===== config.mk =====
export PLATFORM = ihp-sg13g2
export DESIGN_NAME = tank_level_ctrl
export DESIGN_NICKNAME = d
export VERILOG_FILES = /design/src/rtl/tank_pkg.sv /design/src/rtl/tank_sat_accum.sv /design/src/rtl/tank_level_ctrl.sv
export SDC_FILE = /design/constraint.sdc
export NUM_CORES = 1
export LEC_CHECK = 0
export BUFFER_PORTS_ARGS = -buffer_cell sg13g2_buf_2
export CORE_MARGIN = 20
export CORE_UTILIZATION = 27
export DETAILED_ROUTE_END_ITERATION = 10
export PLACE_DENSITY_LB_ADDON = 0.3
export SLEW_MARGIN = 20
export SYNTH_ARGS = -nofsm -noshare
export SYNTH_HDL_FRONTEND = slang
export SYNTH_SLANG_ARGS = --single-unit

===== constraint.sdc =====
create_clock -name clk -period 1.3 [get_ports clk]
set_input_delay 0.13 -clock clk [delete_from_list [all_inputs] [get_ports clk]]
set_output_delay 0.13 -clock clk [all_outputs]
set_load 0.005 [all_outputs]

===== src/rtl/tank_pkg.sv =====
// tank_pkg: shared types and constants for the tank level controller.
//   state_t  - refill state machine encoding (IDLE / REFILL / FAULT)
//   ERR_OVF  - err_code bit recording an overflow (clamped at MAX_LEVEL)
//   ERR_UDF  - err_code bit recording an underflow (clamped at 0)
package tank_pkg;

    typedef enum logic [1:0] {
        IDLE   = 2'd0,
        REFILL = 2'd1,
        FAULT  = 2'd2
    } state_t;

    localparam int ERR_OVF = 0;
    localparam int ERR_UDF = 1;

endpackage


===== src/rtl/tank_sat_accum.sv =====
// tank_sat_accum: saturating level register.
//   Each clock edge the level moves by (+FILL_STEP if fill) - (CONSUME_STEP if
//   consume). The result is clamped to [0, MAX_LEVEL].
//
// Ports:
//   clk, rst  - clock, asynchronous active-high reset (level -> 0)
//   fill      - add FILL_STEP this cycle
//   consume   - remove CONSUME_STEP this cycle
//   level     - registered level
//   ovf, udf  - combinational strobes: the update applied at the coming edge
//               clamps high (ovf) or low (udf)
module tank_sat_accum #(
    parameter int WIDTH        = 8,
    parameter int MAX_LEVEL    = 200,
    parameter int FILL_STEP    = 3,
    parameter int CONSUME_STEP = 2
) (
    input  logic             clk,
    input  logic             rst,
    input  logic             fill,
    input  logic             consume,
    output logic [WIDTH-1:0] level,
    output logic             ovf,
    output logic             udf
);

    // Two extra bits: one for the sign, one so level + FILL_STEP cannot wrap.
    localparam int SW = WIDTH + 2;

    localparam logic signed [SW-1:0] FILL_S    = SW'(FILL_STEP);
    localparam logic signed [SW-1:0] CONSUME_S = SW'(CONSUME_STEP);
    localparam logic signed [SW-1:0] MAX_S     = SW'(MAX_LEVEL);
    localparam logic [WIDTH-1:0]     MAX_L     = WIDTH'(MAX_LEVEL);

    logic signed [SW-1:0] net;
    logic signed [SW-1:0] sum;
    logic [WIDTH-1:0]     level_next;

    always_comb begin
        net = '0;
        if (fill) begin
            net = net + FILL_S;
        end
        if (consume) begin
            net = net - CONSUME_S;
        end
        sum = $signed({2'b00, level}) + net;
        ovf = (sum > MAX_S);
        udf = sum[SW-1];
        if (ovf) begin
            level_next = MAX_L;
        end else if (udf) begin
            level_next = '0;
        end else begin
            level_next = sum[WIDTH-1:0];
        end
    end

    always_ff @(posedge clk or posedge rst) begin
        if (rst) begin
            level <= '0;
        end else begin
            level <= level_next;
        end
    end

endmodule


===== src/rtl/tank_level_ctrl.sv =====
// tank_level_ctrl: tank level tracker with sticky errors and refill pump FSM.
//
// Ports:
//   clk, rst   - clock, asynchronous active-high reset
//   fill       - add FILL_STEP this cycle
//   consume    - remove CONSUME_STEP this cycle
//   clr_err    - clear sticky errors and leave FAULT
//   auto_en    - enable automatic refill
//   height     - registered level
//   empty/full - height == 0 / height == MAX_LEVEL
//   error      - registered OR of err_code
//   err_code   - sticky {underflow, overflow}
//   pump       - registered refill request, high only in REFILL
//   fsm_state  - current FSM state (debug observation)
//
// Interface note: fill/consume/clr_err/auto_en are level-sampled commands, one
// action per clock edge; there is no valid/ready handshake on this block.
module tank_level_ctrl
    import tank_pkg::*;
#(
    parameter int WIDTH        = 8,
    parameter int MAX_LEVEL    = 200,
    parameter int FILL_STEP    = 3,
    parameter int CONSUME_STEP = 2,
    parameter int LOW_MARK     = 10,
    parameter int HIGH_MARK    = 20
) (
    input  logic             clk,
    input  logic             rst,
    input  logic             fill,
    input  logic             consume,
    input  logic             clr_err,
    input  logic             auto_en,
    output logic [WIDTH-1:0] height,
    output logic             empty,
    output logic             full,
    output logic             error,
    output logic [1:0]       err_code,
    output logic             pump,
    output logic [1:0]       fsm_state
);

    // Parameter legality, rejected at elaboration.
    if (MAX_LEVEL >= (1 << WIDTH)) begin : g_bad_max
        $error("tank_level_ctrl: MAX_LEVEL must be below 2**WIDTH");
    end
    if (FILL_STEP < 1 || CONSUME_STEP < 1) begin : g_bad_step
        $error("tank_level_ctrl: FILL_STEP and CONSUME_STEP must be >= 1");
    end
    if (LOW_MARK >= HIGH_MARK) begin : g_bad_low
        $error("tank_level_ctrl: LOW_MARK must be below HIGH_MARK");
    end
    if (HIGH_MARK > MAX_LEVEL) begin : g_bad_high
        $error("tank_level_ctrl: HIGH_MARK must not exceed MAX_LEVEL");
    end

    localparam logic [WIDTH-1:0] MAX_L  = WIDTH'(MAX_LEVEL);
    localparam logic [WIDTH-1:0] LOW_L  = WIDTH'(LOW_MARK);
    localparam logic [WIDTH-1:0] HIGH_L = WIDTH'(HIGH_MARK);

    logic       ovf;
    logic       udf;
    logic [1:0] err_next;
    logic       pump_next;
    state_t     state;
    state_t     state_next;

    tank_sat_accum #(
        .WIDTH        (WIDTH),
        .MAX_LEVEL    (MAX_LEVEL),
        .FILL_STEP    (FILL_STEP),
        .CONSUME_STEP (CONSUME_STEP)
    ) u_accum (
        .clk     (clk),
        .rst     (rst),
        .fill    (fill),
        .consume (consume),
        .level   (height),
        .ovf     (ovf),
        .udf     (udf)
    );

    assign empty = (height == '0);
    assign full  = (height == MAX_L);

    // Clear first, then OR in this cycle's strobes: a fresh error beats clr_err.
    always_comb begin
        err_next = clr_err ? 2'b00 : err_code;
        if (ovf) begin
            err_next[ERR_OVF] = 1'b1;
        end
        if (udf) begin
            err_next[ERR_UDF] = 1'b1;
        end
    end

    always_ff @(posedge clk or posedge rst) begin
        if (rst) begin
            err_code <= 2'b00;
            error    <= 1'b0;
        end else begin
            err_code <= err_next;
            error    <= |err_next;
        end
    end

    // State register; pump is registered from the next-state decode so it
    // changes on the same edge as the state.
    always_ff @(posedge clk or posedge rst) begin
        if (rst) begin
            state <= IDLE;
            pump  <= 1'b0;
        end else begin
            state <= state_next;
            pump  <= pump_next;
        end
    end

    // Next-state logic works on registered height/error, so pump lags a
    // threshold crossing by one edge. FAULT is left only through clr_err with
    // no new error on that same edge.
    always_comb begin
        state_next = state;
        case (state)
            FAULT: begin
                if (clr_err && !ovf && !udf) begin
                    state_next = IDLE;
                end
            end
            IDLE: begin
                if (error) begin
                    state_next = FAULT;
                end else if (auto_en && (height < LOW_L)) begin
                    state_next = REFILL;
                end
            end
            REFILL: begin
                if (error) begin
                    state_next = FAULT;
                end else if (!auto_en || (height >= HIGH_L)) begin
                    state_next = IDLE;
                end
            end
            default: state_next = IDLE;
        endcase
    end

    // Output decode.
    always_comb begin
        pump_next = (state_next == REFILL);
        fsm_state = state;
    end

endmodule


==> flow_summary.json, run 1 <==
{
  "wl_metal4_um": 170,
  "wl_metal3_um": 1790,
  "worstPathRequired_ns": 1.34,
  "dp_cells": 162,
  "grt_max_degree": 9,
  "drive_above_1_share_pct": 28.3,
  "final_common_cell": "buf_1",
  "post-synth-top-area-cell": "dfrbpq_1",
  "cts_tree": "built",
  "relSlewSlack_pct": 92.4,
  "final_cell_mix": "buf_1 (39), buf_2 (27), nand2_1 (10), dfrbpq_1 (10), o21ai_1 (9)",
  "fanout_violations": 0,
  "areaGrowthSynthToFinish_pct": 39.4,
  "synth-seq-area-share_pct": 39.8,
  "row_count": 19,
  "hp-start": "auto_en",
  "grt_pass1_vias": 1095,
  "dp.final_hpwl_um": 3160,
  "synthTopCellsByArea": "dfrbpq_1 (40%), nand2_1 (5.9%), o21ai_1 (5.1%)",
  "p_leak_nw": 213,
  "yosysTopAreaCellShare_pct": 39.8,
  "outcome": "finished with violations",
  "post-route-util_pct": 40.5,
  "cts.hold.buffers_added": 0,
  "peakVddDrop_mv": 11.3,
  "pin_count": 22,
  "portBuffers": 21,
  "ctsLongestPathBuffers": 2,
  "cellPowerDensity_mw_per_mm2": 769,
  "post-route-min-period_ns": 1.32,
  "grt_first_pass_wirelength_um": 6240,
  "drv_slew": 0,
  "die_h_um": 117,
  "start_util_pct": 29.0,
  "reg2reg_slack_ns": -0.02,
  "hold_depth": 3,
  "fin_nets": 191,
  "dr.pass1.iters": 4,
  "num_antenna_cells": 0,
  "fin_ws_ns": -0.0161,
  "highest-signal-layer": "Metal4",
  "final_antenna_net_count": 0,
  "synthCells": 114,
  "timing.rr.start": "u_accum.level[1]",
  "drc": 0,
  "drtIter0Drc": 43,
  "grt_overflow": 0,
  "hold_end": "fsm_state[0]",
  "tightestPinTransition_ns": 0.191,
  "insertion_delay_ns": 0.17,
  "maxCapViolCount": 0,
  "drt-metal2-wl_um": 2140,
  "failed_checks": "setup timing",
  "synth.distinct_cells": 27,
  "final_cell_count_no_fill": 184,
  "r2r_end": "fsm_state[1]",
  "max_clock_freq_mhz": 760,
  "num_tap_cells": 0,
  "vias_per_cell": 5.53,
  "post-place-ws_ns": -0.0618,
  "via_count": 1017,
  "antenna_found_initial": 0,
  "hold_viol_final": 0,
  "total_power_mw": 1.72,
  "synthesis.nets": 120,
  "h-tree-depth": 1,
  "setup_viol": 1,
  "worst_setup_path_start_kind": "flip-flop",
  "rsz0062_at_grt": "yes",
  "root_buffer": "buf_4",
  "r2r_cells": 10,
  "cp_max_fo": 5,
  "cts_sinks": 13,
  "crit_path_end_kind": "flip-flop",
  "clkTransAtPathRegs_ns": 0.05,
  "fin_crit_sh_pct": 101,
  "yosys_warnings": 1,
  "syn_avg_cell_area_um2": 14.1,
  "grt_usage_pct": 4.04,
  "numCtsBuffers": 3,
  "worstPathArrival_ns": 1.35,
  "globalplace.congestion": 0.483,
  "netlist_area_mm2": 0.00160,
  "die_x_um": 117,
  "nFillCells": 368,
  "fp.coreArea_mm2": 0.00552,
  "hp-class": "in2reg",
  "routedWlPerCell_um": 22.3,
  "clock-skew-final_ns": 0.00184,
  "dieArea_mm2": 0.0137,
  "routed_wl_um": 4100,
  "path_class": "reg2reg",
  "synth_seq_cells": 13
}
[layout make-up]
type,count,area [um2],area share [%]
Multi-Input combinational cell,93,953,42.6
Sequential cell,13,642,28.8
Timing Repair Buffer,67,552,24.7
Clock buffer,3,43.5,1.95
Inverter,7,38.1,1.71
Clock inverter,1,5.44,0.244
[repair_timing]
item / 4_1_cts / 5_1_grt
resized for setup: 6 / 6
pin swaps: 11 / 15
endpoints found under the setup margin: 11 / 11
setup buffers: 13 / 6
[per-layer routing]
layer	vias to the layer above	global-route usage [%]
Metal1	541	-
Metal2	454	9.81
Metal3	22	6.73
Metal4	0	0
Metal5	-	0
[worst max-delay path, stage by stage (launching register included)]
cell and delay (ns):
dfrbpq_2 0.20, nor2b_2 0.13, a21oi_2 0.07, buf_1 0.10, nor3_2 0.09, or4_1 0.12, nand3b_1 0.10, o21ai_1 0.06
buf_2 0.11, nand2_2 0.07, a221oi_1 0.13
[logic make-up after synthesis]
logic type | share of synthesized area, %
simple gates | 40.1
xor+xnor | 4.53
flops | 39.8
buf+inv | 2.83
compound gates | 12.8
[power breakdown]
part | switching, mW | total (mW) | internal [mW]
sequential | 0.0613 | 0.727 | 0.665
combinational | 0.414 | 0.818 | 0.404
clock | 0.0854 | 0.173 | 0.0875
[worst max path at each step]
| stage | slack [ns] | end | startpoint | cells after the start |
|---|---|---|---|---|
| floorplan | 0.01 | fsm_state[1] | u_accum.level[1] | 8 |
| global placement | -0.06 | fsm_state[1] | u_accum.level[1] | 8 |
| detailed placement | -0.06 | fsm_state[1] | u_accum.level[2] | 10 |
| CTS | -0.00003 | fsm_state[1] | u_accum.level[1] | 9 |
| global route | -0.11 | fsm_state[1] | u_accum.level[2] | 9 |
| finish | -0.02 | fsm_state[1] | u_accum.level[1] | 10 |
[sequential cells by signal (all words and copies together) (netlist names)]
name	count
error	1
err_code	2
fsm_state	2
u_accum.level	8
[synthesized netlist by cell type]
| master | n |
|---|---|
| or4_1 | 2 |
| nand4_1 | 1 |
| dfrbpq_1 | 13 |
| nor2b_1 | 4 |
| or2_1 | 5 |
| nor2b_2 | 2 |
| a21oi_1 | 3 |
| nor2_2 | 3 |
| nor3_2 | 1 |
| and2_1 | 5 |
| buf_1 | 1 |
| nand2b_1 | 6 |
| nor4_1 | 2 |
| nand2_1 | 13 |
| nand3_1 | 4 |
| nor2_1 | 7 |
| nor3_1 | 6 |
| o21ai_1 | 9 |
| inv_1 | 7 |
| nand3b_1 | 3 |
| xnor2_1 | 5 |
| a221oi_1 | 1 |
| a22oi_1 | 5 |
| nand2_2 | 2 |
| a21o_1 | 1 |
| nand2b_2 | 2 |
| a21oi_2 | 1 |
[through the flow]
stage | area (um2) | hold slack, ns | setup TNS (ns)
floorplan | 1600 | 0.224 | 0
global placement | 2010 | 0.293 | -0.0769
detailed placement | 2010 | 0.304 | -0.127
CTS | 2170 | 0.118 | -0.0000315
global route | 2230 | 0.124 | -0.884
finish | 2230 | 0.121 | -0.0161
Note: power is estimated with default switching activity, not from simulation.
==> run 2: changes to the inputs <==
Settings changed: ABC_AREA set to 1, RECOVER_POWER set to 100.
==> run 2 against run 1 <==
Against the previous run:
- the run still ends with setup timing unresolved
- via count grew 8.0%
- non-clock buffer count grew 6
- area after synthesis grew 5.4%
- combinational power up 47%
==> flow_summary.json, run 2 <==
{
  "grt_first_pass_wirelength_um": 6700,
  "crit_path_end_kind": "flip-flop",
  "outcome": "finished with violations",
  "drv_slew": 0,
  "regMostFlops": "u_accum.level",
  "post-place-ws_ns": -0.262,
  "die_x_um": 119,
  "setup_viol": 11,
  "dp.final_hpwl_um": 3230,
  "areaGrowthSynthToFinish_pct": 40.9,
  "yosys_warnings": 1,
  "syn_avg_cell_area_um2": 12.9,
  "clock-skew-final_ns": 0.00214,
  "routed_wl_um": 3970,
  "fanout_violations": 0,
  "grt_overflow": 0,
  "fin_crit_sh_pct": 108,
  "p_leak_nw": 229,
  "clockPowerShare_pct": 7.6,
  "synthCells": 131,
  "clkTransAtPathRegs_ns": 0.05,
  "hold_slack_ns": 0.112,
  "dr.pass1.iters": 4,
  "fp.coreArea_mm2": 0.00595,
  "final_common_cell": "buf_1",
  "antenna_found_initial": 0,
  "hold_viol_final": 0,
  "post-synth-top-area-cell": "dfrbpq_1",
  "intPower_mw": 1.41,
  "post-route-min-period_ns": 1.41,
  "ctsLongestPathBuffers": 2,
  "via_count": 1098,
  "max_clock_freq_mhz": 712,
  "synth_comb_area_leader": "simple AND/OR/NAND/NOR gates",
  "synth.distinct_cells": 22,
  "h-tree-depth": 1,
  "maxCapViolCount": 0,
  "insertion_delay_ns": 0.17,
  "yosysMostFrequentCell": "nand2_1",
  "post-route-util_pct": 40.0,
  "portBuffers": 21,
  "synth_flop_cell": "dfrbpq_1",
  "pin_count": 22,
  "synth_compound_area_share_pct": 5.91,
  "comb_power_share_pct": 54.3,
  "cp_max_fo": 6,
  "dieArea_mm2": 0.0142,
  "cts_sinks": 13,
  "row_count": 20,
  "synth-simple-area-share_pct": 41.5,
  "fin_ws_ns": -0.105,
  "grt_pass1_vias": 1091,
  "final_cell_count_no_fill": 206,
  "hp-class": "in2reg",
  "relSlewSlack_pct": 89.4,
  "nFillCells": 415,
  "num_tap_cells": 0,
  "final_area_mm2": 0.00238,
  "synthesis.nets": 137,
  "grt_usage_pct": 4.08,
  "p_sw_uw": 810,
  "sw_frac_of_total_pct": 36.5,
  "failed_checks": "setup timing",
  "synth_seq_cells": 13,
  "path_class": "reg2reg",
  "die_h_um": 119,
  "largest_register_ffs": 8,
  "vias_per_cell": 5.33,
  "yosys-top-cells-count": "nand2_1 (26), nand3_1 (15), inv_1 (14)",
  "fin_nets": 213,
  "num_antenna_cells": 0,
  "worstPathArrival_ns": 1.47,
  "drive_above_1_share_pct": 28.2,
  "drc": 0,
  "yosysTopAreaCellShare_pct": 37.7,
  "numCtsBuffers": 3,
  "peakVddDrop_mv": 5.53,
  "routedWlPerCell_um": 19.3,
  "synthTopCellsByArea": "dfrbpq_1 (38%), nand2_1 (11%), nand3_1 (8.1%)",
  "netlist_area_mm2": 0.00169,
  "synth-seq-area-share_pct": 37.7,
  "cellPowerDensity_mw_per_mm2": 931,
  "cts.hold.buffers_added": 0,
  "rsz0062_at_grt": "yes",
  "globalplace.congestion": 0.468,
  "worst_setup_path_start_kind": "flip-flop",
  "muxShareOfSynthArea_pct": 0,
  "cts_tree": "built",
  "start_util_pct": 28.4,
  "final_cell_mix": "buf_1 (57), nand2_2 (17), nand2_1 (17), nand3_1 (15), buf_2 (15)",
  "root_buffer": "buf_4",
  "dp_cells": 193,
  "yosys.area_share.xor_xnor_pct": 7.73,
  "worstPathRequired_ns": 1.36,
  "tightestPinTransition_ns": 0.265,
  "final_antenna_net_count": 0,
  "grt_max_degree": 9,
  "seq_power_share_pct": 38.1,
  "drtIter0Drc": 62,
  "placed_area_mm2": 0.00218
}
[run 2: cell families after synthesis]
group                     count (synthesis)
AOI/OAI and AO/OA                        11
xor gates and xnor gates                  9
buffers and inverters                    18
DFF                                      13
and+or+nand+nor                          80
[run 2: area by class of cell]
class / instances / area, um2 / share of cell area [%]
clock buffer: 3 / 43.5 / 1.83
multi-input combinational: 100 / 1010 / 42.5
clock inverter: 1 / 5.44 / 0.229
sequential: 13 / 642 / 27.0
timing repair buffer: 73 / 573 / 24.1
inverter: 16 / 103 / 4.34
[run 2: power groups by stage]
stage          clock network (mW)  registers, mW  logic (mW)
6_report                    0.168          0.845        1.20
5_1_grt                     0.188          0.854        1.35
3_3_place_gp                    0          0.839        1.03
3_5_place_dp                    0          0.841        1.04
2_1_floorplan                   0          0.859       0.536
4_1_cts                     0.173          0.846        1.19
[run 2: per-stage QoR]
step	TNS, ns	power (mW)
floorplan	-0.0121	1.39
global placement	-2.51	1.87
detailed placement	-2.54	1.88
CTS	-0.634	2.21
global route	-2.23	2.39
finish	-0.726	2.22
[run 2: worst paths after layout]
kind / startpoint / cells past startpoint / slack [ns] / endpoint
worst max register to register: u_accum.level[2] / 16 / -0.11 / fsm_state[1]
worst min register to register: error / 2 / 0.30 / fsm_state[1]
min in group asynchronous: rst / 2 / 0.27 / u_accum.level[1]
max in group asynchronous: rst / 3 / 0.73 / err_code[1]
worst max-delay path: u_accum.level[2] / 16 / -0.11 / fsm_state[1]
worst min-delay path: auto_en / 3 / 0.11 / fsm_state[0]
[run 2: repair_timing]
item                                    CTS  global route
setup buffers                             8             1
endpoints found under the setup margin   11            11
gates resized for setup                  22             3
pin swaps                                14             4
[run 2: worst max-delay path, stage by stage, from the launching register on]
cell	delay, ns
dfrbpq_2	0.20
inv_4	0.04
nor2_2	0.04
nand2b_2	0.12
nor2_2	0.07
nand2_2	0.05
nand2_2	0.04
nand3_1	0.11
nand2_1	0.07
nand2_1	0.07
nand2_2	0.07
nor3_2	0.05
nor2b_1	0.07
nand2_2	0.12
nand3_1	0.06
nand3_1	0.07
nand2_1	0.04
[run 2: per-layer routing]
layer / share of wire [%] / routed length (um) / vias up / GRT usage (%)
Metal3: 37 / 1460 / 30 / 5.23
Metal1: - / - / 584 / -
Metal4: 3.2 / 128 / 2 / 0.0684
Metal2: 60 / 2370 / 482 / 12.0
Metal5: 0.10 / 4 / - / 0
==> run 3: changes to the inputs <==
Settings changed: ABC_AREA 1 to not set.
==> run 3 against run 2 <==
Against the previous run:
- the run still ends with setup timing unresolved
- worst setup slack better by 0.085 ns
- critical path depth is 7 lower
- non-clock buffer count is 6 lower
- routed wire length is 2.8% higher
- die area is 3.4% lower
- cell area is 7.1% lower
- clock skew is 0.00064 ns lower
- flip-flop and latch count stayed put
- cell count is 11% lower
- combinational power is 33% lower
- sequential share of layout area is 2.1 points higher
- sequential power is 14% lower
- critical path type unchanged
- highest routed layer is now Metal4
==> flow_summary.json, run 3 (synthesized netlist as in run 1, its figures left out) <==
{
  "crit_chain": "and2_1, nand3_1, nor3_2, buf_2, nor2_2, or2_1, nand3_1, nand2_2, a221oi_1",
  "fanout_violations": 0,
  "rsz0062_at_grt": "yes",
  "clock-skew-final_ns": 0.00150,
  "areaGrowthSynthToFinish_pct": 38.1,
  "final_cell_count_no_fill": 184,
  "outcome": "finished with violations",
  "largest_register_ffs": 8,
  "nFillCells": 377,
  "final_antenna_net_count": 0,
  "antenna_found_initial": 0,
  "cp_max_fo": 6,
  "fin_ws_ns": -0.0201,
  "path_class": "reg2reg",
  "r2r_cells": 9,
  "dr.pass1.iters": 4,
  "tightestPinTransition_ns": 0.215,
  "vias_per_cell": 5.57,
  "cp.depth": 9,
  "pin_count": 22,
  "num_antenna_cells": 0,
  "final_common_cell": "buf_1",
  "worst_setup_path_start_kind": "flip-flop",
  "worstPathRequired_ns": 1.34,
  "hold_viol_final": 0,
  "drv_slew": 0,
  "peakVddDrop_mv": 9.74,
  "numCtsBuffers": 3,
  "max_clock_freq_mhz": 758,
  "worst-path-buf-inv": 1,
  "hp-class": "in2reg",
  "worstPathArrival_ns": 1.36,
  "setup_viol": 1,
  "routed_wl_um": 4080,
  "grt_pass1_vias": 1095,
  "p_leak_nw": 213,
  "cts_sinks": 13,
  "critical_path.max_stage_delay_ns": 0.22,
  "clkTransAtPathRegs_ns": 0.05,
  "drtIter0Drc": 36,
  "path_delay_family": "simple AND/OR/NAND/NOR gates",
  "fp.coreArea_mm2": 0.00552,
  "insertion_delay_ns": 0.17,
  "hold_depth": 3,
  "dieArea_mm2": 0.0137,
  "num_tap_cells": 0,
  "cts.hold.buffers_added": 0,
  "die_h_um": 117,
  "globalplace.congestion": 0.483,
  "drive_above_1_share_pct": 21.7,
  "drc": 0,
  "failed_checks": "setup timing",
  "die_x_um": 117,
  "routedWlPerCell_um": 22.2,
  "via_count": 1025,
  "cpMaxStageDelayCell": "dfrbpq_2",
  "crit_path_end_kind": "flip-flop",
  "final_cell_mix": "buf_1 (51), buf_2 (15), nand2_1 (10), dfrbpq_1 (10), o21ai_1 (9)",
  "final_area_mm2": 0.00221,
  "fin_setup_tns_ns": -0.0201,
  "dp_cells": 162,
  "drt-metal2-wl_um": 2120,
  "row_count": 19,
  "fin_crit_sh_pct": 102,
  "dp.final_hpwl_um": 3160,
  "cellPowerDensity_mw_per_mm2": 772,
  "portBuffers": 21,
  "wl_metal4_um": 174,
  "post-route-min-period_ns": 1.32,
  "root_buffer": "buf_4",
  "relSlewSlack_pct": 91.4,
  "maxCapViolCount": 0,
  "grt_first_pass_wirelength_um": 6240,
  "placed_area_mm2": 0.00201,
  "regMostFlops": "u_accum.level",
  "wl_metal3_um": 1790,
  "start_util_pct": 29.0,
  "h-tree-depth": 1,
  "fin_nets": 191,
  "grt_max_degree": 9,
  "cts_tree": "built",
  "grt_usage_pct": 4.04,
  "cpMostUsedCell": "nand3_1",
  "grt_overflow": 0,
  "post-route-util_pct": 40.1,
  "ctsLongestPathBuffers": 2
}
[run 3: worst register-to-register path, delay by kind of cell (launching register included)]
kind	cells	stage delay [ns]
buf+inv	1	0.13
simple gates	7	0.70
flops	1	0.22
compound gates	1	0.13
[run 3: cell type report]
class	instances	area [um2]	share of cell area, %
clock buffer	3	43.5	1.97
clock inverter	1	5.44	0.246
sequential	13	642	29.0
inverter	7	38.1	1.72
timing repair buffer	67	530	24.0
multi-input combinational	93	953	43.1
[run 3: path summary, 6_finish.rpt]
kind	from	endpoint	slack, ns
worst max register to register	u_accum.level[2]	fsm_state[1]	-0.02
worst min-delay path	auto_en	fsm_state[0]	0.12
max in group asynchronous	rst	fsm_state[0]	0.71
worst min register to register	fsm_state[1]	fsm_state[0]	0.31
min in group asynchronous	rst	u_accum.level[1]	0.31
worst max-delay path	u_accum.level[2]	fsm_state[1]	-0.02
[run 3: per-stage QoR]
stage | worst slack, ns | hold slack (ns) | total power [mW]
2_1_floorplan | 0.0130 | 0.224 | 1.10
3_3_place_gp | -0.0598 | 0.293 | 1.41
3_5_place_dp | -0.0618 | 0.304 | 1.41
4_1_cts | -0.0000315 | 0.118 | 1.69
5_1_grt | -0.107 | 0.124 | 1.83
6_report | -0.0201 | 0.120 | 1.71
[run 3: layer usage]
metal,global-route usage [%],vias to the layer above,share of wire [%]
Metal5,0,-,0
Metal4,0,0,4.3
Metal3,6.73,27,44
Metal2,9.81,457,52
Metal1,-,541,-
[run 3: power by group]
part	total, mW	switching (mW)	internal [mW]
clock network	0.174	0.0860	0.0875
logic	0.807	0.414	0.393
registers	0.726	0.0607	0.665
total	1.71	0.561	1.15
[run 3: timing repair]
| action | CTS | global route |
|---|---|---|
| gates resized for setup | 6 | 6 |
| pin swaps | 11 | 15 |
| setup endpoints to repair | 11 | 11 |
| setup buffers | 13 | 6 |
